Note: the PDK is modified. The flow below ran on ASAP7 with modified .lib files, in which the cells' delays, pin capacitances and power were randomly rescaled. The results are therefore not those of the original ASAP7. The other PDK files (.lef, .gds, wire RC) are unchanged.

--- src/rtl/riscv_pkg.sv ---
// Shared RISC-V definitions: NOP encoding, fetch FSM state encoding, and
// instruction field bit positions (also consumed by the Control_Unit decode).
// No ports; combinational helpers only.
package riscv_pkg;

  // addi x0,x0,0
  localparam logic [31:0] RV_NOP_INSTR = 32'h0000_0013;

  typedef enum logic [1:0] {
    S_REQ  = 2'd0,  // request outstanding
    S_HOLD = 2'd1,  // instruction held for consumer
    S_DROP = 2'd2   // killed request awaiting its ack
  } fetch_state_e;

  localparam int OP_LSB = 0;
  localparam int OP_MSB = 6;
  localparam int F3_LSB = 12;
  localparam int F3_MSB = 14;
  localparam int F7_LSB = 25;
  localparam int F7_MSB = 31;

  function automatic logic [6:0] get_op(input logic [31:0] ins);
    return ins[OP_MSB:OP_LSB];
  endfunction

  function automatic logic [2:0] get_funct3(input logic [31:0] ins);
    return ins[F3_MSB:F3_LSB];
  endfunction

  function automatic logic [6:0] get_funct7(input logic [31:0] ins);
    return ins[F7_MSB:F7_LSB];
  endfunction

  function automatic logic [31:0] align_word(input logic [31:0] a);
    return {a[31:2], 2'b00};
  endfunction

endpackage

--- src/rtl/fetch_pc_reg.sv ---
// Program counter register: reset load, +4 increment, redirect load, word alignment.
// Latency: pc_o updates one cycle after inc_i/load_i; load_i has priority over inc_i.
// Backpressure: none; caller decides when to step.
// Ports: clk_i, rst_i (sync, active-high), inc_i, load_i, target_i[31:0], pc_o[31:0].
module fetch_pc_reg
  import riscv_pkg::*;
#(
  parameter logic [31:0] RESET_PC = 32'h0000_0000
) (
  input  logic        clk_i,
  input  logic        rst_i,
  input  logic        inc_i,
  input  logic        load_i,
  input  logic [31:0] target_i,
  output logic [31:0] pc_o
);

  logic [31:0] pc_q;
  logic [31:0] pc_d;

  always_comb begin
    pc_d = pc_q;
    if (load_i) begin
      pc_d = align_word(target_i);
    end else if (inc_i) begin
      // Natural 32-bit wrap: 32'hFFFF_FFFC + 4 -> 0
      pc_d = pc_q + 32'd4;
    end
  end

  always_ff @(posedge clk_i) begin
    if (rst_i) begin
      pc_q <= align_word(RESET_PC);
    end else begin
      pc_q <= pc_d;
    end
  end

  assign pc_o = pc_q;

endmodule

--- src/rtl/fetch_unit.sv ---
// Instruction fetch: issues word fetches, holds the returned instruction for decode.
// Latency: instr_valid one cycle after imem_ack; at best one instruction per 2 cycles.
// Backpressure: instr held stable with no new request while instr_valid & !instr_ready.
// Ports: clk, rst (sync, active-high); imem_req/imem_addr/imem_ack/imem_rdata memory side;
//        instr/instr_pc/op/funct3/funct7/instr_valid/instr_ready decode side;
//        redirect/redirect_target from branch resolution; fetch_cnt handshake counter.
module fetch_unit
  import riscv_pkg::*;
#(
  parameter logic [31:0] RESET_PC  = 32'h0000_0000,
  parameter logic [31:0] NOP_INSTR = RV_NOP_INSTR
) (
  input  logic        clk,
  input  logic        rst,
  output logic        imem_req,
  output logic [31:0] imem_addr,
  input  logic        imem_ack,
  input  logic [31:0] imem_rdata,
  output logic [31:0] instr,
  output logic [31:0] instr_pc,
  output logic [6:0]  op,
  output logic [2:0]  funct3,
  output logic [6:0]  funct7,
  output logic        instr_valid,
  input  logic        instr_ready,
  input  logic        redirect,
  input  logic [31:0] redirect_target,
  output logic [31:0] fetch_cnt
);

  fetch_state_e state_q, state_d;
  logic [31:0]  instr_q, instr_d;
  logic [31:0]  instr_pc_q, instr_pc_d;
  logic         valid_q, valid_d;
  logic [31:0]  cnt_q, cnt_d;
  logic         pc_inc;
  logic [31:0]  pc;

  fetch_pc_reg #(
    .RESET_PC (RESET_PC)
  ) u_pc (
    .clk_i    (clk),
    .rst_i    (rst),
    .inc_i    (pc_inc),
    .load_i   (redirect),
    .target_i (redirect_target),
    .pc_o     (pc)
  );

  always_comb begin
    state_d    = state_q;
    instr_d    = instr_q;
    instr_pc_d = instr_pc_q;
    valid_d    = valid_q;
    cnt_d      = cnt_q;
    pc_inc     = 1'b0;

    unique case (state_q)
      S_REQ: begin
        if (redirect) begin
          // Same-cycle ack is simply dropped; otherwise the in-flight
          // response still has to be absorbed before refetching.
          state_d = imem_ack ? S_REQ : S_DROP;
        end else if (imem_ack) begin
          instr_d    = imem_rdata;
          instr_pc_d = pc;
          valid_d    = 1'b1;
          pc_inc     = 1'b1;
          state_d    = S_HOLD;
        end
      end
      S_HOLD: begin
        if (valid_q && instr_ready) begin
          cnt_d   = cnt_q + 32'd1;
          valid_d = 1'b0;
          state_d = S_REQ;
        end
        if (redirect) begin
          valid_d = 1'b0;
          state_d = S_REQ;
        end
      end
      S_DROP: begin
        // pc already holds the latest redirect target; only wait out the ack.
        if (imem_ack) begin
          state_d = S_REQ;
        end
      end
      default: begin
        state_d = S_REQ;
      end
    endcase
  end

  always_ff @(posedge clk) begin
    if (rst) begin
      state_q    <= S_REQ;
      instr_q    <= NOP_INSTR;
      instr_pc_q <= RESET_PC;
      valid_q    <= 1'b0;
      cnt_q      <= 32'd0;
    end else begin
      state_q    <= state_d;
      instr_q    <= instr_d;
      instr_pc_q <= instr_pc_d;
      valid_q    <= valid_d;
      cnt_q      <= cnt_d;
    end
  end

  // Gated by rst so no request leaks out while reset is held.
  assign imem_req    = (state_q == S_REQ) && !rst;
  assign imem_addr   = pc;
  assign instr       = instr_q;
  assign instr_pc    = instr_pc_q;
  assign instr_valid = valid_q;
  assign fetch_cnt   = cnt_q;
  assign op          = get_op(instr_q);
  assign funct3      = get_funct3(instr_q);
  assign funct7      = get_funct7(instr_q);

endmodule

--- config.mk ---
export PLATFORM = asap7
export DESIGN_NAME = fetch_unit
export DESIGN_NICKNAME = d
export VERILOG_FILES = /design/src/rtl/riscv_pkg.sv /design/src/rtl/fetch_pc_reg.sv /design/src/rtl/fetch_unit.sv
export SDC_FILE = /design/constraint.sdc
export NUM_CORES = 1
export LEC_CHECK = 0
export BUFFER_PORTS_ARGS = -buffer_cell BUFx2_ASAP7_75t_R
export CAP_MARGIN = 20
export CORE_MARGIN = 3
export CORE_UTILIZATION = 45
export CORNER = TC
export CTS_CLUSTER_SIZE = 10
export DETAILED_ROUTE_END_ITERATION = 10
export PLACE_DENSITY = 0.82
export RECOVER_POWER = 100
export SLEW_MARGIN = 20
export SYNTH_ARGS = -nofsm -noshare
export SYNTH_HDL_FRONTEND = slang
export SYNTH_SLANG_ARGS = --single-unit
export TC_NLDM_LIB_FILES = /design/modified/asap7sc7p5t_AO_RVT_TT_nldm_211120.lib /design/modified/asap7sc7p5t_INVBUF_RVT_TT_nldm_220122.lib /design/modified/asap7sc7p5t_OA_RVT_TT_nldm_211120.lib /design/modified/asap7sc7p5t_SIMPLE_RVT_TT_nldm_211120.lib /design/modified/asap7sc7p5t_SEQ_RVT_TT_nldm_220123.lib
--- constraint.sdc ---
# times in ps, capacitances in fF
create_clock -name clk -period 601 [get_ports clk]
set_input_delay 60.1 -clock clk [delete_from_list [all_inputs] [get_ports clk]]
set_output_delay 60.1 -clock clk [all_outputs]
set_load 2 [all_outputs]
--- asap7_excerpts/config.mk ---
# Some lines of asap7/config.mk
# A value set with ?= is a default, which the design's own settings replace.
export DONT_USE_CELLS          = *x1p*_ASAP7* *xp*_ASAP7*
export DONT_USE_CELLS          += SDF* ICG*
export PLACE_DENSITY ?= 0.60
export MIN_ROUTING_LAYER       ?= M2
export MIN_CLK_ROUTING_LAYER   ?= M4
export MAX_ROUTING_LAYER       ?= M7
--- asap7_excerpts/tech.lef ---
# Some lines of asap7/lef/asap7_tech_1x_201209.lef
LAYER M1
  TYPE ROUTING ;
  DIRECTION VERTICAL ;
  PITCH 0.036 ;
  WIDTH 0.018 ;
END M1
LAYER M2
  TYPE ROUTING ;
  DIRECTION HORIZONTAL ;
  WIDTH 0.018 ;
  PITCH 0.045 0.036 ;
END M2
LAYER M3
  TYPE ROUTING ;
  DIRECTION VERTICAL ;
  PITCH 0.036 ;
  WIDTH 0.018 ;
END M3
LAYER M4
  TYPE ROUTING ;
  DIRECTION HORIZONTAL ;
  PITCH 0.048 ;
  WIDTH 0.024 ;
END M4
LAYER M5
  TYPE ROUTING ;
  DIRECTION VERTICAL ;
  PITCH 0.048 ;
  WIDTH 0.024 ;
END M5
LAYER M6
  TYPE ROUTING ;
  DIRECTION HORIZONTAL ;
  PITCH 0.064 ;
  WIDTH 0.032 ;
END M6
LAYER M7
  TYPE ROUTING ;
  DIRECTION VERTICAL ;
  PITCH 0.064 ;
  WIDTH 0.032 ;
  TYPE ROUTING ;
  DIRECTION VERTICAL ;
END M7
# Some lines of asap7/lef/asap7sc7p5t_28_R_1x_220121a.lef
SITE asap7sc7p5t
  CLASS CORE ;
  SIZE 0.054 BY 0.270 ;
END asap7sc7p5t
--- asap7_excerpts/setRC.tcl ---
# Some lines of asap7/setRC.tcl
# Resistance in kohm and capacitance in fF, per um of wire. Final timing uses extracted values instead.
set_layer_rc -layer M2 -resistance 4.62311E-02 -capacitance 1.84542E-01
set_layer_rc -layer M3 -resistance 3.63251E-02 -capacitance 1.53955E-01
set_layer_rc -layer M4 -resistance 2.03083E-02 -capacitance 1.89434E-01
set_layer_rc -layer M5 -resistance 1.93005E-02 -capacitance 1.71593E-01
set_layer_rc -layer M6 -resistance 1.18619E-02 -capacitance 1.76146E-01
set_layer_rc -layer M7 -resistance 1.25311E-02 -capacitance 1.47030E-01
set_wire_rc -signal -resistance 3.23151E-02 -capacitance 1.73323E-01
set_wire_rc -clock -resistance 5.13971E-02 -capacitance 1.44549E-01
--- asap7_excerpts/modified/cells.lib ---
/* Modified .lib (not the original ASAP7 values) */
/* Excerpt of the modified library that the flow read. It holds, for a selection of cell families,
   the type with the most instances after synthesis of run 1. It also covers part of the worst setup
   path after synthesis of run 1. Some of that path's arcs have their delay table, with only the
   index points near the path's slews and loads. The other tables are samples, cut to their first
   index points. All files have the units and conditions of the first. Everything else is left out.
   */
/* /design/modified/asap7sc7p5t_AO_RVT_TT_nldm_211120.lib (modified) */
library (asap7sc7p5t_AO_RVT_TT_nldm_211120) {
  delay_model : table_lookup;
  capacitive_load_unit (1,ff);
  leakage_power_unit : "1pW";
  time_unit : "1ps";
  voltage_unit : "1V";
  nom_voltage : 0.7;
  lu_table_template (delay_template_7x7_x1) {
    variable_1 : input_net_transition;
    variable_2 : total_output_net_capacitance;
  }
  cell (AOI21x1_ASAP7_75t_R) {
    area : 0.11664;
    leakage_power () {
      value : 166.316;
    }
    pin (Y) {
      direction : output;
      function : "(!A1 * !B) + (!A2 * !B)";
      timing () {
        related_pin : "A1";
        timing_sense : negative_unate;
        timing_type : combinational;
        cell_rise (delay_template_7x7_x1) {
          index_1 ("5, 10, 20");
          index_2 ("0.36, 0.72");
          values ( \
            "8.79967, 10.4453", \
            "10.1429, 11.7729", \
            "12.147, 14.1092" \
          );
        }
      }
    }
    pin (A1) {
      direction : input;
      capacitance : 1.12365;
      rise_capacitance : 1.10982;
      fall_capacitance : 1.12365;
    }
    pin (A2) {
      direction : input;
      capacitance : 0.972922;
      rise_capacitance : 0.972922;
      fall_capacitance : 0.97209;
    }
    pin (B) {
      direction : input;
      capacitance : 1.14571;
      rise_capacitance : 1.14571;
      fall_capacitance : 1.14372;
    }
  }
}
/* /design/modified/asap7sc7p5t_INVBUF_RVT_TT_nldm_220122.lib (modified) */
library (asap7sc7p5t_INVBUF_RVT_TT_nldm_211120) {
  lu_table_template (delay_template_7x7_x1) {
    variable_1 : input_net_transition;
    variable_2 : total_output_net_capacitance;
  }
  power_lut_template (power_template_7x7_x1) {
    variable_1 : input_transition_time;
    variable_2 : total_output_net_capacitance;
  }
  cell (BUFx2_ASAP7_75t_R) {
    area : 0.0729;
    leakage_power () {
      value : 167.804;
    }
    pin (Y) {
      direction : output;
      function : "A";
      timing () {
        related_pin : "A";
        timing_sense : positive_unate;
        timing_type : combinational;
        cell_rise (delay_template_7x7_x1) {
          index_1 ("5, 10, 20");
          index_2 ("1.44, 2.88");
          values ( \
            "15.4252, 18.4452", \
            "17.0444, 20.001", \
            "19.9869, 22.9635" \
          );
        }
      }
    }
    pin (A) {
      direction : input;
      capacitance : 0.667849;
      rise_capacitance : 0.667849;
      fall_capacitance : 0.667787;
    }
  }
  cell (INVx1_ASAP7_75t_R) {
    area : 0.04374;
    leakage_power () {
      value : 55.7631;
    }
    pin (Y) {
      direction : output;
      function : "!A";
      internal_power () {
        related_pin : "A";
        rise_power (power_template_7x7_x1) {
          index_1 ("5, 10");
          index_2 ("0.72, 1.44");
          values ( \
            "0.133734, 0.137233", \
            "0.127861, 0.131162" \
          );
        }
      }
    }
    pin (A) {
      direction : input;
      capacitance : 0.582732;
      rise_capacitance : 0.582732;
      fall_capacitance : 0.582468;
    }
  }
  cell (INVx2_ASAP7_75t_R) {
    area : 0.05832;
    pin (Y) {
      direction : output;
      function : "!A";
      timing () {
        related_pin : "A";
        timing_sense : negative_unate;
        timing_type : combinational;
        cell_rise (delay_template_7x7_x1) {
          index_1 ("40, 80");
          index_2 ("1.44, 2.88");
          values ( \
            "22.006, 29.7236", \
            "29.6369, 40.319" \
          );
        }
      }
    }
    pin (A) {
      direction : input;
      capacitance : 1.12124;
      rise_capacitance : 1.12124;
      fall_capacitance : 1.12011;
    }
  }
}
/* /design/modified/asap7sc7p5t_OA_RVT_TT_nldm_211120.lib (modified) */
library (asap7sc7p5t_OA_RVT_TT_nldm_211120) {
  lu_table_template (delay_template_7x7_x1) {
    variable_1 : input_net_transition;
    variable_2 : total_output_net_capacitance;
  }
  power_lut_template (power_template_7x7_x1) {
    variable_1 : input_transition_time;
    variable_2 : total_output_net_capacitance;
  }
  cell (OA211x2_ASAP7_75t_R) {
    area : 0.11664;
    leakage_power () {
      value : 259.851;
    }
    pin (Y) {
      direction : output;
      function : "(A1 * B * C) + (A2 * B * C)";
      internal_power () {
        related_pin : "C";
        when : "(!A1 * A2 * B)";
        rise_power (power_template_7x7_x1) {
          index_1 ("5, 10");
          index_2 ("1.44, 2.88");
          values ( \
            "0.295571, 0.305279", \
            "0.292475, 0.302402" \
          );
        }
      }
    }
    pin (A1) {
      direction : input;
      capacitance : 0.53202;
      rise_capacitance : 0.526604;
      fall_capacitance : 0.53202;
    }
    pin (A2) {
      direction : input;
      capacitance : 0.56343;
      rise_capacitance : 0.56315;
      fall_capacitance : 0.56343;
    }
    pin (B) {
      direction : input;
      capacitance : 0.429255;
      rise_capacitance : 0.429255;
      fall_capacitance : 0.422428;
    }
    pin (C) {
      direction : input;
      capacitance : 0.440855;
      rise_capacitance : 0.440855;
      fall_capacitance : 0.431483;
    }
  }
  cell (OA21x2_ASAP7_75t_R) {
    area : 0.10206;
    pin (Y) {
      direction : output;
      function : "(A1 * B) + (A2 * B)";
      timing () {
        related_pin : "A2";
        timing_sense : positive_unate;
        timing_type : combinational;
        cell_rise (delay_template_7x7_x1) {
          index_1 ("20, 40");
          index_2 ("1.44, 2.88, 5.76");
          values ( \
            "24.5799, 28.2131, 34.4398", \
            "29.8487, 33.5318, 39.8048" \
          );
        }
      }
    }
    pin (A1) {
      direction : input;
      capacitance : 0.604606;
      rise_capacitance : 0.596388;
      fall_capacitance : 0.604606;
    }
    pin (A2) {
      direction : input;
      capacitance : 0.637531;
      rise_capacitance : 0.636477;
      fall_capacitance : 0.637531;
    }
    pin (B) {
      direction : input;
      capacitance : 0.624193;
      rise_capacitance : 0.624193;
      fall_capacitance : 0.615971;
    }
  }
}
/* /design/modified/asap7sc7p5t_SIMPLE_RVT_TT_nldm_211120.lib (modified) */
library (asap7sc7p5t_SIMPLE_RVT_TT_nldm_211120) {
  lu_table_template (delay_template_7x7_x1) {
    variable_1 : input_net_transition;
    variable_2 : total_output_net_capacitance;
  }
  cell (AND2x2_ASAP7_75t_R) {
    area : 0.08748;
    leakage_power () {
      value : 164.765;
    }
    pin (Y) {
      direction : output;
      function : "(A * B)";
    }
    pin (A) {
      direction : input;
      capacitance : 0.623491;
      rise_capacitance : 0.623491;
      fall_capacitance : 0.606433;
    }
    pin (B) {
      direction : input;
      capacitance : 0.678955;
      rise_capacitance : 0.678572;
      fall_capacitance : 0.678955;
    }
  }
  cell (AND5x1_ASAP7_75t_R) {
    area : 0.11664;
    pin (Y) {
      direction : output;
      function : "(A * B * C * D * E)";
      timing () {
        related_pin : "C";
        timing_sense : positive_unate;
        timing_type : combinational;
        cell_rise (delay_template_7x7_x1) {
          index_1 ("20, 40, 80");
          index_2 ("5.76, 11.52");
          values ( \
            "93.7577, 129.296", \
            "99.202, 134.774", \
            "108.634, 144.467" \
          );
        }
      }
    }
    pin (A) {
      direction : input;
      capacitance : 0.664936;
      rise_capacitance : 0.66247;
      fall_capacitance : 0.664936;
    }
    pin (B) {
      direction : input;
      capacitance : 0.603284;
      rise_capacitance : 0.603284;
      fall_capacitance : 0.589504;
    }
    pin (C) {
      direction : input;
      capacitance : 0.602087;
      rise_capacitance : 0.602087;
      fall_capacitance : 0.586803;
    }
    pin (D) {
      direction : input;
      capacitance : 0.603943;
      rise_capacitance : 0.603943;
      fall_capacitance : 0.587294;
    }
    pin (E) {
      direction : input;
      capacitance : 0.651481;
      rise_capacitance : 0.651481;
      fall_capacitance : 0.633538;
    }
  }
  cell (NAND2x1_ASAP7_75t_R) {
    area : 0.08748;
    leakage_power () {
      value : 90.3231;
    }
    pin (Y) {
      direction : output;
      function : "(!A) + (!B)";
      timing () {
        related_pin : "A";
        timing_sense : negative_unate;
        timing_type : combinational;
        cell_rise (delay_template_7x7_x1) {
          index_1 ("5, 10, 20");
          index_2 ("0.72, 1.44, 2.88");
          values ( \
            "12.1412, 15.6093, 22.3737", \
            "14.1482, 17.7302, 24.472", \
            "18.4283, 21.9428, 28.7681" \
          );
        }
      }
    }
    pin (A) {
      direction : input;
      capacitance : 1.33675;
      rise_capacitance : 1.33675;
      fall_capacitance : 1.28786;
    }
    pin (B) {
      direction : input;
      capacitance : 1.33695;
      rise_capacitance : 1.33494;
      fall_capacitance : 1.33695;
    }
  }
  cell (NOR2x1_ASAP7_75t_R) {
    area : 0.08748;
    leakage_power () {
      value : 132.121;
    }
    pin (Y) {
      direction : output;
      function : "(!A * !B)";
      timing () {
        related_pin : "A";
        timing_sense : negative_unate;
        timing_type : combinational;
        cell_rise (delay_template_7x7_x1) {
          index_1 ("5, 10");
          index_2 ("0.72, 1.44");
          values ( \
            "8.9263, 11.6247", \
            "10.3724, 13.0921" \
          );
        }
      }
    }
    pin (A) {
      direction : input;
      capacitance : 0.961306;
      rise_capacitance : 0.925193;
      fall_capacitance : 0.961306;
    }
    pin (B) {
      direction : input;
      capacitance : 0.976493;
      rise_capacitance : 0.976493;
      fall_capacitance : 0.974122;
    }
  }
  cell (OR2x2_ASAP7_75t_R) {
    area : 0.08748;
    leakage_power () {
      value : 259.822;
    }
    pin (Y) {
      direction : output;
      function : "(A) + (B)";
      timing () {
        related_pin : "A";
        timing_sense : positive_unate;
        timing_type : combinational;
        cell_rise (delay_template_7x7_x1) {
          index_1 ("5, 10, 20");
          index_2 ("1.44, 2.88");
          values ( \
            "19.2508, 22.761", \
            "21.0864, 24.6132", \
            "24.59, 28.0713" \
          );
        }
      }
    }
    pin (A) {
      direction : input;
      capacitance : 0.481381;
      rise_capacitance : 0.470685;
      fall_capacitance : 0.481381;
    }
    pin (B) {
      direction : input;
      capacitance : 0.494726;
      rise_capacitance : 0.494726;
      fall_capacitance : 0.493581;
    }
  }
  cell (TIELOx1_ASAP7_75t_R) {
    area : 0.04374;
    leakage_power () {
      value : 2.56616;
    }
    pin (L) {
      direction : output;
      function : "0";
    }
  }
  cell (XNOR2x2_ASAP7_75t_R) {
    area : 0.16038;
    leakage_power () {
      value : 208.153;
    }
    pin (Y) {
      direction : output;
      function : "(A * B) + (!A * !B)";
      timing () {
        related_pin : "A";
        timing_sense : positive_unate;
        timing_type : combinational;
        when : "B";
        cell_rise (delay_template_7x7_x1) {
          index_1 ("5, 10");
          index_2 ("1.44, 2.88");
          values ( \
            "24.5785, 28.7265", \
            "25.8744, 30.0219" \
          );
        }
      }
    }
    pin (A) {
      direction : input;
      capacitance : 0.904569;
      rise_capacitance : 0.900605;
      fall_capacitance : 0.904569;
    }
    pin (B) {
      direction : input;
      capacitance : 0.874524;
      rise_capacitance : 0.874524;
      fall_capacitance : 0.777266;
    }
  }
}
/* /design/modified/asap7sc7p5t_SEQ_RVT_TT_nldm_220123.lib (modified) */
library (asap7sc7p5t_SEQ_RVT_TT_nldm_220123) {
  lu_table_template (delay_template_7x7) {
    variable_1 : input_net_transition;
    variable_2 : total_output_net_capacitance;
  }
  power_lut_template (passive_power_template_7x1) {
    variable_1 : input_transition_time;
  }
  cell (DFFHQNx1_ASAP7_75t_R) {
    area : 0.2916;
    leakage_power () {
      value : 192.979;
    }
    pin (QN) {
      direction : output;
      function : "IQN";
      timing () {
        related_pin : "CLK";
        timing_sense : non_unate;
        timing_type : rising_edge;
        cell_fall (delay_template_7x7) {
          index_1 ("5, 10, 20");
          index_2 ("5.76, 11.52, 23.04");
          values ( \
            "71.3712, 92.0028, 130.155", \
            "73.1098, 93.7363, 131.906", \
            "76.3841, 97.0178, 135.181" \
          );
        }
      }
    }
    pin (CLK) {
      direction : input;
      capacitance : 0.436757;
      rise_capacitance : 0.43651;
      fall_capacitance : 0.436757;
      internal_power () {
        when : "(!D * !QN)";
        fall_power (passive_power_template_7x1) {
          index_1 ("5, 10");
          values ( \
            "0.837802, 0.832791" \
          );
        }
      }
    }
    pin (D) {
      direction : input;
      capacitance : 0.514116;
      rise_capacitance : 0.514116;
      fall_capacitance : 0.51125;
    }
    ff (IQN,IQNN) {
      clocked_on : "CLK";
      next_state : "!D";
    }
  }
}
The following results are with the modified .lib, not the original.
# == Word-level counts from Yosys, hierarchy flattened ==
# Cells that the tools add are included.
# word_totals
ff_bits,131
input_bits,69
out_inout_bits,147
word_cells,45
# classes
add_sub_neg,2
eq_ne,7
mux,17
n_bitwise,1
reduce_logical,11
# op_table
operator,count
2-to-1 mux 32 bit,2
adder 32 x 1 -> 32 bit (second input constant),1
adder 32 x 3 -> 32 bit (second input constant),1
2-to-1 mux 2 bit,6
2-to-1 mux 1 bit,7
inequality test 2 bit (second input constant),3
inequality test 3 bit (second input constant),2
case mux 2 bit (3 select lines),1
AND reduction 3 bit,2
AND reduction 4 bit,1
nonzero test 2 bit,2
== test 2 x 1 -> 1 bit (second input constant),1
== test 2 bit (second input constant),1
logical AND 1 bit,2
logical NOT 2 bit,1
case mux 1 bit (2 select lines),1
AND reduction 2 bit,1
OR reduction 2 bit,1
logical NOT 1 bit,1
NOT 1 bit,1

# == Depth between registers and ports, before layout ==
# Gate-level depths: netlist of run 1.
# logic_depth
word_depth,5
ltp_mapped,7
ltp_nobuf,5

# == Cells and area by module ==
# A second synthesis of run 1 with hierarchy kept.
# unflattened
hier_cells,791
hier_area_um2,97.657
# modules_own_cells
mod,n_inst,cells_per_inst,area_each_um2
fetch_unit,1,522,65.712
fetch_pc_reg,1,269,31.945

# == Least setup slack after synthesis of run 1 ==
# Ideal clock, no wire load.
# synth_path
path_kind,reg-to-reg
from,reg state_q[0]
to,reg cnt_q[31] (netlist: fetch_cnt[31])
setup_ps,17.3
arrival_ps,341.9
required_ps,583.7
setup_slack_ps,241.8
path_stages_with_launch,6
n_path_buf,0
period_less_slack_ps,359.2
cell_sequence,DFFHQNx1 INVx2 AND5x2 AND5x2 AND5x1 OA21x2
# synth_via
elab_chain_len,2
# synth_lines
element,line,rtl
"start, declared",fetch_unit.sv:31,"fetch_state_e state_q, state_d;"
"start signal, assigned",fetch_unit.sv:103,state_q <= state_d;
== test 2 x 1 -> 1 bit,fetch_unit.sv:58,unique case (state_q)
AND reduction 2 bit (no source line),--,
"end signal, assigned",fetch_unit.sv:107,cnt_q <= cnt_d;
"end, declared",fetch_unit.sv:35,"logic [31:0] cnt_q, cnt_d;"
# No other way between the ends.
# A chain may end at the register's enable or synchronous reset.

# == Final worst setup path of run 1 ==
# layout_path
from,reg state_q[1]
to,reg u_pc.pc_q[26] (netlist: u_pc.pc_o[26])
# layout_via
elab_chain_len,3
# layout_lines
element,line,rtl
logical NOT 2 bit,fetch_unit.sv:58,
2-to-1 mux 1 bit,fetch_unit.sv:58,
nonzero test 2 bit (no source line),--,
"end signal, assigned",fetch_pc_reg.sv:33,pc_q <= align_word(RESET_PC);
"end signal, assigned",fetch_pc_reg.sv:35,pc_q <= pc_d;
"end, declared",fetch_pc_reg.sv:18,logic [31:0] pc_q;
# No other way between the ends.

# == Cells and area after synthesis of run 1, for the excerpt's cell types ==
# synth_cells_by_type
cell_type,count,total_area_um2
INVx1,135,5.905
DFFHQNx1,127,37.033
BUFx2,69,5.030
OA211x2,62,7.232
OR2x2,45,3.937
OA21x2,44,4.491
NAND2x1,39,3.412
NOR2x1,25,2.187
AND2x2,23,2.012
AOI21x1,17,1.983
XNOR2x2,16,2.566
INVx2,2,0.117
AND5x1,1,0.117
TIELOx1,1,0.044
types not in the excerpt (18),172,19.348
total,778,95.412

# == Slew, load and delay along the worst setup path after synthesis of run 1 ==
# Ideal clock, no wire load.
# synth_path_start
path_kind,reg-to-reg
launch_clock_arrival_ps,0.0
# synth_arcs
cell_type,arc,edges,in_slew_ps,output_load_fF,cell_delay_ps,out_arrival_ps
DFFHQNx1,CLK->QN,rise->fall,0.0,6.44,72.1,72.1
INVx2,A->Y,fall->rise,57.4,2.21,30.1,102.2
AND5x2,B->Y,rise->rise,34.6,2.67,67.6,169.8
AND5x2,D->Y,rise->rise,34.4,4.58,79.5,249.4
AND5x1,C->Y,rise->rise,46.4,0.64,69.0,318.4
OA21x2,A2->Y,rise->rise,24.8,0.51,23.5,341.9
# synth_capture
arrival_ps,341.9
required_ps,583.7
setup_slack_ps,241.8

The following results are with the modified .lib, not the original.
==> key figures, run 1 <==
Outcome
  • Outcome: finished clean

Critical path
  • CP Data Arrival Time: ~530 ps
  • Crit path max fanout: 69
  • Setup crit start kind: flop
  • Required time of the worst setup path: between 600 and 700 ps
  • Worst Setup End Kind: flop
  • Kind of critical path: reg -> reg
  • CP Launch Point: state_q[1]
  • R2r startpoint: state_q[1]

Floorplan
  • Io pins: 216
  • Core Region: ~210 sq um
  • Die area: approximately 420 sq um
  • Initial Utilization: 45.9%
  • # rows: between 50 and 60
  • Chip height: a little over 20 um
  • Die width: about 20 um

Detailed routing
  • M2 WL: 963 um
  • Total length of routed M4 wires: approximately 370 um
  • Vias: approximately 7.5k
  • Drt first pass iters: 4
  • Iter 0 DRT Violations: 173
  • DRT Wirelength: around 2.7 mm
  • Post-DRT Antenna Nets: 0
  • M3 WL: around 1.1 mm
  • Wirelength per Cell: approximately 2.5 um
  • DRC violations left: 0
  • Via-to-Cell Ratio: about 7

Global routing
  • GRT Util Overall: between 7 and 8%
  • Number of global-route vias before repair: just under 7k
  • Total global routing overflow: 0
  • Global-route wire length before repair: 3.92 mm
  • Largest net degree at the start of global routing: 71

Logic synthesis
  • Ys flop type: DFFHQNx1
  • Ys async rst share: 0%
  • Most frequent cells after synthesis: INVx1, DFFHQNx1, BUFx2
  • Post-synthesis instance total: ~780
  • Synth top area share: around two fifths
  • Syn_area_per_cell: 0.123 sq um
  • Seq/Total Area, Yosys: 38.8%
  • Top-count cell post-synth: INVx1
  • Ys Warns: 1
  • Largest area contributor in the netlist: DFFHQNx1
  • Synth area leaders: DFFHQNx1, OA211x2, INVx1
  • Syn Std Cell Area: 95.4 sq um
  • Seq cells post-synth: about 130
  • Distinct cell type count of the synthesized netlist: 32

Timing
  • Setup TNS Final: 0 ps
  • Final Critical Period: between 400 and 500 ps
  • Max frequency: approximately 2100 MHz
  • Pins over their slew limit: 0
  • Worst slew pin tran: ~270 ps
  • RSZ-0062 raised after global routing: false
  • Endpoints failing setup: 0
  • Clock Skews: approximately 5.4 ps
  • Final hold violations: 0
  • Final period utilization: about four fifths
  • Slew margin rel.: 14.4%

Power
  • Worst IR Drop VDD: 0.00241 V
  • Tot Pwr: 0.000831 W
  • P_leak: 130 nW
  • Pwr/cell area: 7280 nW/um^2

Min path
  • HP Start: redirect_target[14]
  • Worst min path class: in -> reg

Clock network
  • TritonCTS clock tree: done
  • Total CTS buffers: 17
  • Setup Fix Bufs, Post-CTS: 0
  • H-tree Lvls: 4
  • Skew-Pair Late Insertion Delay: 81 ps
  • Clk sinks: roughly 130
  • Post-CTS Hold Buffers: 2
  • Root buf cell: BUFx4
  • CTS Buffer Depth: 2
  • Clock slew at reported path FFs: around 13 ps
  • Post_cts resized: 0

Layout
  • Final instance area: between 100 and 150 sq um
  • Fin nets: slightly above 1k
  • Final Non-Filler Cells: roughly 1.1k
  • Share of layout cells above drive strength 1: a little under half
  • Diode count: 0
  • Area growth, synth to finish: 19.7%
  • Layout Utilization: 54.9%
  • Fillers: around 1.1k

Placed design
  • PortBufs: ~210
  • GPL Wtd Cong: around 0.54
  • DP HPWL: 2.07 mm
  • Placed insts: approximately 1.0k
  • DP Area: approximately 110 sq um

Run
  • Max cap viols: 0
-- cells in the final DEF, fill, tap and decap left out, drive strengths merged --
| master | synthesis | layout |
|---|---|---|
| AO32 | 15 | 15 |
| OR2 | 45 | 45 |
| AND5 | 3 | 3 |
| AND3 | 15 | 15 |
| OA211 | 62 | 62 |
| OR4 | 34 | 34 |
| OR5 | 13 | 13 |
| INV | 139 | 145 |
| BUF | 69 | 246 |
| NAND2 | 39 | 39 |
| NOR3 | 6 | 6 |
| OA21 | 44 | 44 |
| AO22 | 3 | 3 |
| AOI21 | 17 | 17 |
| OAI21 | 13 | 13 |
| AO31 | 3 | 3 |
| DFFHQN | 127 | 127 |
| XNOR2 | 16 | 16 |
| TIELO | 1 | 4 |
| AOI211 | 3 | 3 |
| AO21 | 10 | 10 |
| AND2 | 23 | 23 |
| NOR2 | 25 | 25 |
| AOI22 | 3 | 3 |
| AND4 | 2 | 2 |
| OR3 | 42 | 42 |
| OAI22 | 1 | 1 |
| OA31 | 5 | 5 |
-- cells by family after synthesis --
| family | share of synthesized area, % |
|---|---|
| flip-flops | 38.8 |
| AO/OA/AOI/OAI | 22.2 |
| other | 0.0458 |
| buffers and inverters | 11.8 |
| XOR/XNOR | 2.69 |
| AND/OR/NAND/NOR | 24.5 |
-- registers in the layout, summed over array words and instances (netlist names) --
register	flops
instr	32
u_pc.pc_o	30
state_q	2
instr_valid	1
fetch_cnt	32
instr_pc	30
-- cell type report --
type	instances	area [sq um]	area share [%]
clock buffers	25	4.30	3.77
clock inverters	6	0.496	0.434
inverters	139	6.14	5.37
multi-input cells	442	46.7	40.9
flip-flops and latches	127	37.0	32.4
well taps	106	3.09	2.71
tie cells	4	0.175	0.153
repair buffers	221	16.2	14.2
-- final timing paths --
path	to	slack, ps	depth (start not counted)
setup / recovery	u_pc.pc_o[26]	132	6
hold / removal	u_pc.pc_o[14]	3	3
setup reg to reg	u_pc.pc_o[26]	132	6
hold reg to reg	state_q[1]	72	1
-- metrics by stage --
stage,hold WS (ps),setup slack [ps]
3_5_place_dp,74.3,195
6_report,2.64,132
5_1_grt,0.213,115
3_3_place_gp,73.8,196
2_1_floorplan,67.6,242
4_1_cts,0.580,196
-- routing by layer --
metal / vias up / part of all wire (%) / GRT usage, %
M7: - / 0 / 0
M6: 0 / 0 / 0
M5: 0 / 9.1 / 4.49
M4: 142 / 14 / 4.43
M3: 517 / 41 / 12.3
M2: 3899 / 36 / 15.0
M1: 2951 / - / -
-- worst max-delay path: stages (launching register included) --
cell and delay [ps]:
DFFHQNx1 75, INVx1 76, OR3x1 33, BUFx2 105, OR5x1 70, AND3x1 44
OA31x2 30
-- power breakdown --
part | leakage (nW) | internal (W) | switching, W
sequential | 23.8 | 0.000391 | 0.00000971
combinational | 97.6 | 0.0000674 | 0.0000490
clock | 8.19 | 0.000209 | 0.000105
Note: power is estimated with default switching activity, not from simulation.
==> run 2, diff against run 1 <==
--- a/config.mk
+++ b/config.mk
@@ -5,6 +5,7 @@
 export SDC_FILE = /design/constraint.sdc
 export NUM_CORES = 1
 export LEC_CHECK = 0
+export ABC_AREA = 1
 export BUFFER_PORTS_ARGS = -buffer_cell BUFx2_ASAP7_75t_R
 export CAP_MARGIN = 20
 export CORE_MARGIN = 3
@@ -12,7 +13,7 @@
 export CORNER = TC
 export CTS_CLUSTER_SIZE = 10
 export DETAILED_ROUTE_END_ITERATION = 10
-export PLACE_DENSITY = 0.82
+export PLACE_DENSITY = 0.84
 export RECOVER_POWER = 100
 export SLEW_MARGIN = 20
 export SYNTH_ARGS = -nofsm -noshare
==> constraint.sdc (replaced) <==
# times in ps, capacitances in fF
create_clock -name clk -period 380 [get_ports clk]
set_input_delay 38 -clock clk [delete_from_list [all_inputs] [get_ports clk]]
set_output_delay 38 -clock clk [all_outputs]
set_load 2 [all_outputs]
The following results are with the modified .lib, not the original.
==> key figures, run 2 <==
Logic synthesis
  • Top-count cell post-synth: INVx1
  • Ys Warns: 1
  • Syn Std Cell Area: approximately 110 sq um
  • XOR/XNOR Fraction of Synth Area: less than 1%
  • Most frequent cells after synthesis: INVx1, DFFHQNx1, NOR2x1
  • Post-synthesis compound-gate area fraction: between 20% and 30%
  • Seq/Total Area, Yosys: 33.9%
  • Post-synthesis adder-cell area fraction: 0%
  • Main combinational cell family by area after synthesis: simple AND/OR/NAND/NOR gates
  • Post-synthesis instance total: 945
  • Synth top area share: roughly 34%
  • Seq cells post-synth: ~130
  • Syn_area_per_cell: 0.116 sq um
  • Largest area contributor in the netlist: DFFHQNx1
  • Simple-gate portion of the synthesized area: 27.8%
  • Ys flop type: DFFHQNx1
  • Synth area leaders: DFFHQNx1, OA21x2, NOR2x1
  • Distinct cell type count of the synthesized netlist: 33
  • Ys async rst share: 0%

Layout
  • Final instance area: between 100 and 150 sq um
  • Area of the multi-input gates: a little under 60 sq um
  • Most frequent cells in the layout: BUFx2, INVx1, DFFHQNx1, NOR2x1, OA21x2
  • Fillers: 1219
  • Fin nets: between 1k and 1.5k
  • Diode count: 0
  • Final Non-Filler Cells: between 1k and 1.5k
  • Storage element area: 37.0 sq um
  • Most common cell after layout, fill and taps aside: BUFx2
  • Share of layout cells above drive strength 1: about two fifths
  • Area growth, synth to finish: 23.9%

Timing
  • Hold Slack: 4.51 ps
  • Endpoints failing setup: 0
  • Setup TNS Final: 0 ps
  • Final hold violations: 0
  • Final period utilization: about nine tenths
  • Final Critical Period: 344 ps
  • Worst slew pin tran: 221 ps
  • Pins over their slew limit: 0
  • RSZ-0062 raised after global routing: false
  • Max frequency: roughly 2900 MHz
  • Clock Skews: between 6 and 7 ps
  • Slew margin rel.: about 31%

Detailed routing
  • Iter 0 DRT Violations: roughly 120
  • Wirelength per Cell: 2.35 um
  • M3 WL: 1.35 mm
  • M2 WL: roughly 1.2 mm
  • DRC violations left: 0
  • Post-DRT Antenna Nets: 0
  • Total length of routed M4 wires: between 400 and 500 um
  • Via-to-Cell Ratio: 6.86
  • Drt first pass iters: 3
  • Vias: between 9k and 10k
  • DRT Wirelength: about 3.2 mm

Clock network
  • Clk sinks: about 130
  • H-tree Lvls: 4
  • Total CTS buffers: 17
  • Skew-Pair Late Insertion Delay: roughly 80 ps
  • Post_cts resized: 0
  • TritonCTS clock tree: done
  • Clock slew at reported path FFs: around 15 ps
  • Root buf cell: BUFx4
  • CTS Buffer Depth: 2

Placed design
  • DP Area: about 120 sq um
  • Placed insts: about 1.2k
  • GPL Wtd Cong: between 0.5 and 0.6
  • DP HPWL: roughly 2.4 mm
  • PortBufs: around 210

Global routing
  • GRT Util Overall: between 7 and 8%
  • Total global routing overflow: 0
  • Global-route wire length before repair: 4.66 mm
  • Number of global-route vias before repair: approximately 8.3k
  • Largest net degree at the start of global routing: 82

Min path
  • Worst min path class: in -> reg

Outcome
  • Outcome: finished clean

Floorplan
  • Die width: 21.6 um
  • Initial Utilization: around 47%
  • Chip height: 21.6 um
  • Io pins: ~220
  • # rows: between 50 and 60
  • Core Region: approximately 240 sq um
  • Die area: between 400 and 500 sq um

Critical path
  • Kind of critical path: reg -> reg
  • Setup crit start kind: flop
  • Required time of the worst setup path: 451 ps
  • Worst Setup End Kind: flop
  • Crit path max fanout: 50
  • CP Data Arrival Time: just over 400 ps

Run
  • Max cap viols: 0

Power
  • Pwr/cell area: 9910 nW/um^2
  • Worst IR Drop VDD: 0.00390 V
  • P_leak: ~140 nW
run 2: repair_timing:
item,4_1_cts,5_1_grt
hold endpoints to repair,52,4
setup buffers,0,0
hold buffers,89,4
run 2: final timing paths:
kind                           start       endpoint  slack, ps  cells after the start
setup / recovery          state_q[0]  u_pc.pc_o[26]         36                      8
hold / removal    redirect_target[3]   u_pc.pc_o[3]          5                      3
setup reg to reg          state_q[0]  u_pc.pc_o[26]         36                      8
hold reg to reg        fetch_cnt[19]  fetch_cnt[19]         64                      1
run 2: cell families (layout without fill, tap and decap cells):
family | count (synthesis) | after routing
and+or+nand+nor | 311 | 311
AOI/OAI and AO/OA | 265 | 265
buffers and inverters | 238 | 523
DFF | 127 | 127
xor gates and xnor gates | 3 | 3
other | 1 | 4
run 2: cell type report:
cell class / count / share of cell area (%)
Timing Repair Buffer: 313 / 17.1
Clock buffer: 22 / 2.92
Multi-Input combinational cell: 579 / 43.7
Inverter: 178 / 5.89
Tap cell: 112 / 2.41
Tie cell: 4 / 0.129
Sequential cell: 127 / 27.3
Clock inverter: 10 / 0.538
run 2: layer usage:
metal	up-vias	global-route usage (%)
M7	-	0
M6	0	0
M5	2	2.56
M4	120	4.02
M3	661	14.4
M2	4892	17.7
M1	3557	-
run 2: metrics by stage:
step                total power (W)  utilization (%)  setup slack, ps
detailed placement         0.000853             53.0             61.2
floorplan                  0.000796                -             91.6
CTS                         0.00135             57.7             58.9
global placement           0.000852             53.0             64.3
global route                0.00137             57.6             24.4
finish                      0.00134             57.6             35.5
run 2: report_power, final:
group	switching [W]	total (W)	leakage, nW	internal (W)
Clock	0.000169	0.000483	7.93	0.000314
Sequential	0.0000126	0.000632	23.8	0.000619
Combinational	0.0000999	0.000228	112	0.000128
run 2: worst max-delay path, stage by stage, from the launching register on:
cell and delay (ps):
DFFHQNx1 67, INVx1 39, NOR2x1 25, AND2x2 48, BUFx6f 36, NAND2x1 43, NOR3x1 23, INVx1 21
AOI21x1 13
==> run 3, diff against run 2 <==
--- a/config.mk
+++ b/config.mk
@@ -11,6 +11,7 @@
 export CORE_MARGIN = 3
 export CORE_UTILIZATION = 45
 export CORNER = TC
+export CTS_BUF_LIST = BUFx4_ASAP7_75t_R BUFx8_ASAP7_75t_R
 export CTS_CLUSTER_SIZE = 10
 export DETAILED_ROUTE_END_ITERATION = 10
 export PLACE_DENSITY = 0.84
The following results are with the modified .lib, not the original.
==> key figures, run 3 (same netlist as run 2, synthesis figures left out) <==
Detailed routing
  • Drt first pass iters: 3
  • Wirelength per Cell: 2.37 um
  • Via-to-Cell Ratio: between 6 and 7
  • Iter 0 DRT Violations: approximately 170
  • DRT Wirelength: ~3.1 mm
  • DRC violations left: 0
  • Vias: about 9.1k
  • Post-DRT Antenna Nets: 0

Layout
  • Fillers: about 1.2k
  • Diode count: 0
  • Fin nets: approximately 1.3k
  • Share of layout cells above drive strength 1: between 30% and 40%
  • Final instance area: 133 sq um
  • Area growth, synth to finish: 22.0%
  • Most frequent cells in the layout: BUFx2, INVx1, DFFHQNx1, NOR2x1, OA21x2
  • Final Non-Filler Cells: ~1.3k
  • Most common cell after layout, fill and taps aside: BUFx2
  • Area of the multi-input gates: a little under 60 sq um
  • Storage element area: 37.0 sq um

Timing
  • Worst slew pin tran: roughly 220 ps
  • Pins over their slew limit: 0
  • RSZ-0062 raised after global routing: false
  • Final hold violations: 0
  • Final Critical Period: between 300 and 400 ps
  • Max frequency: a little under 3000 MHz
  • Clock Skews: around 5.3 ps
  • Endpoints failing setup: 0
  • Setup TNS Final: 0 ps
  • Slew margin rel.: between 30% and 40%
  • Final period utilization: approximately nine tenths

Global routing
  • Total global routing overflow: 0
  • GRT Util Overall: slightly below 8%
  • Global-route wire length before repair: between 4 and 5 mm
  • Number of global-route vias before repair: roughly 8k
  • Largest net degree at the start of global routing: just over 80

Min path
  • WHS Endpoint: u_pc.pc_o[17]
  • HP Start: redirect_target[17]
  • Hold depth: 4
  • Worst min path class: in -> reg

Critical path
  • Worst Setup End Kind: flop
  • Kind of critical path: reg -> reg
  • Required time of the worst setup path: 444 ps
  • Slowest stage delay, CP: just under 70 ps
  • Crit path max fanout: 50
  • Critical Path, Cell by Cell: INVx1 > NOR2x1 > AND2x2 > BUFx6f > NAND2x1 > NOR3x1 > INVx1 > AOI21x1
  • Worst reg-to-reg path cell count: 8
  • CP Data Arrival Time: ~410 ps
  • CP max-delay cell: DFFHQNx1
  • Setup crit start kind: flop
  • Worst reg2reg path endpoint: u_pc.pc_o[26]
  • R2r startpoint: state_q[0]
  • Reg2reg setup slack: approximately 35 ps
  • Most common cell on crit path: INVx1

Placed design
  • Placed insts: about 1.2k
  • GPL Wtd Cong: 0.568
  • DP HPWL: about 2.4 mm
  • PortBufs: roughly 210
  • DP Area: ~120 sq um

Floorplan
  • Chip height: 21.6 um
  • Initial Utilization: a little under half
  • Core Region: roughly 240 sq um
  • Die width: roughly 22 um
  • # rows: 56
  • Io pins: 216
  • Die area: approximately 470 sq um

Clock network
  • TritonCTS clock tree: done
  • Clock slew at reported path FFs: between 10 and 15 ps
  • Root buf cell: BUFx4
  • Skew-Pair Late Insertion Delay: about 75 ps
  • CTS Buffer Depth: 2
  • Post-CTS Hold Buffers: 63
  • Clk sinks: 127
  • H-tree Lvls: 4
  • Setup Fix Bufs, Post-CTS: 0
  • Post_cts resized: 0
  • Total CTS buffers: 17

Power
  • P_leak: ~140 nW
  • Pwr/cell area: approximately 9500 nW/um^2
  • Worst IR Drop VDD: ~0.0036 V

Outcome
  • Outcome: finished clean

Run
  • Max cap viols: 0
==> run 3: cell count changes in the layout (fill, tap and decap cells not counted), sizes merged <==
| cell | previous run | this run |
|---|---|---|
| BUF | 335 | 310 |
| INV | 188 | 190 |
==> run 3: how the worst max path moves through the flow <==
stage	startpoint	to	slack (ps)	cells past startpoint
floorplan	state_q[1]	fetch_cnt[4]	92	8
global placement	state_q[0]	u_pc.pc_o[4]	64	6
detailed placement	state_q[0]	fetch_cnt[10]	61	7
CTS	state_q[0]	u_pc.pc_o[24]	60	8
global route	state_q[0]	fetch_cnt[10]	26	7
finish	state_q[0]	u_pc.pc_o[26]	35	8
==> run 3: power by group <==
part / switching (W) / internal (W) / leakage [nW]
combinational: 0.0000986 / 0.000123 / 110
sequential: 0.0000126 / 0.000618 / 23.8
clock: 0.000160 / 0.000261 / 6.67
total: 0.000271 / 0.00100 / 140
==> run 3: area by class of cell <==
type / count / area share [%]
clock buffers: 20 / 2.57
clock inverters: 12 / 0.634
inverters: 178 / 5.98
repair buffers: 290 / 16.1
flip-flops and latches: 127 / 27.8
tie cells: 4 / 0.131
multi-input cells: 579 / 44.4
well taps: 112 / 2.45
==> run 3: metrics by stage <==
step	worst slack, ps	power, W	hold WS, ps	util (%)
after floorplan	91.6	0.000796	47.5	-
after global placement	64.3	0.000852	63.3	53.0
after detailed placement	61.2	0.000853	63.5	53.0
after CTS	60.0	0.00128	0.0200	56.7
after global routing	26.3	0.00130	0.147	56.7
final	34.7	0.00127	2.16	56.7
==> run 3: metal layers <==
layer / vias up / routed length [um] / part of all wire [%] / global-route usage, %
M1: 3511 / - / - / -
M2: 4814 / 1150 / 37 / 17.7
M3: 665 / 1340 / 43 / 14.1
M4: 118 / 484 / 15 / 3.92
M5: 4 / 159 / 5.1 / 2.51
M6: 0 / 0 / 0 / 0
M7: - / 0 / 0 / 0
==> run 3: worst max-delay path, delay by kind of cell (launching register included) <==
kind                   cells  cell delay (ps)
and+or+nand+nor            4              139
AOI/OAI and AO/OA          1               13
DFF                        1               68
buffers and inverters      3               96
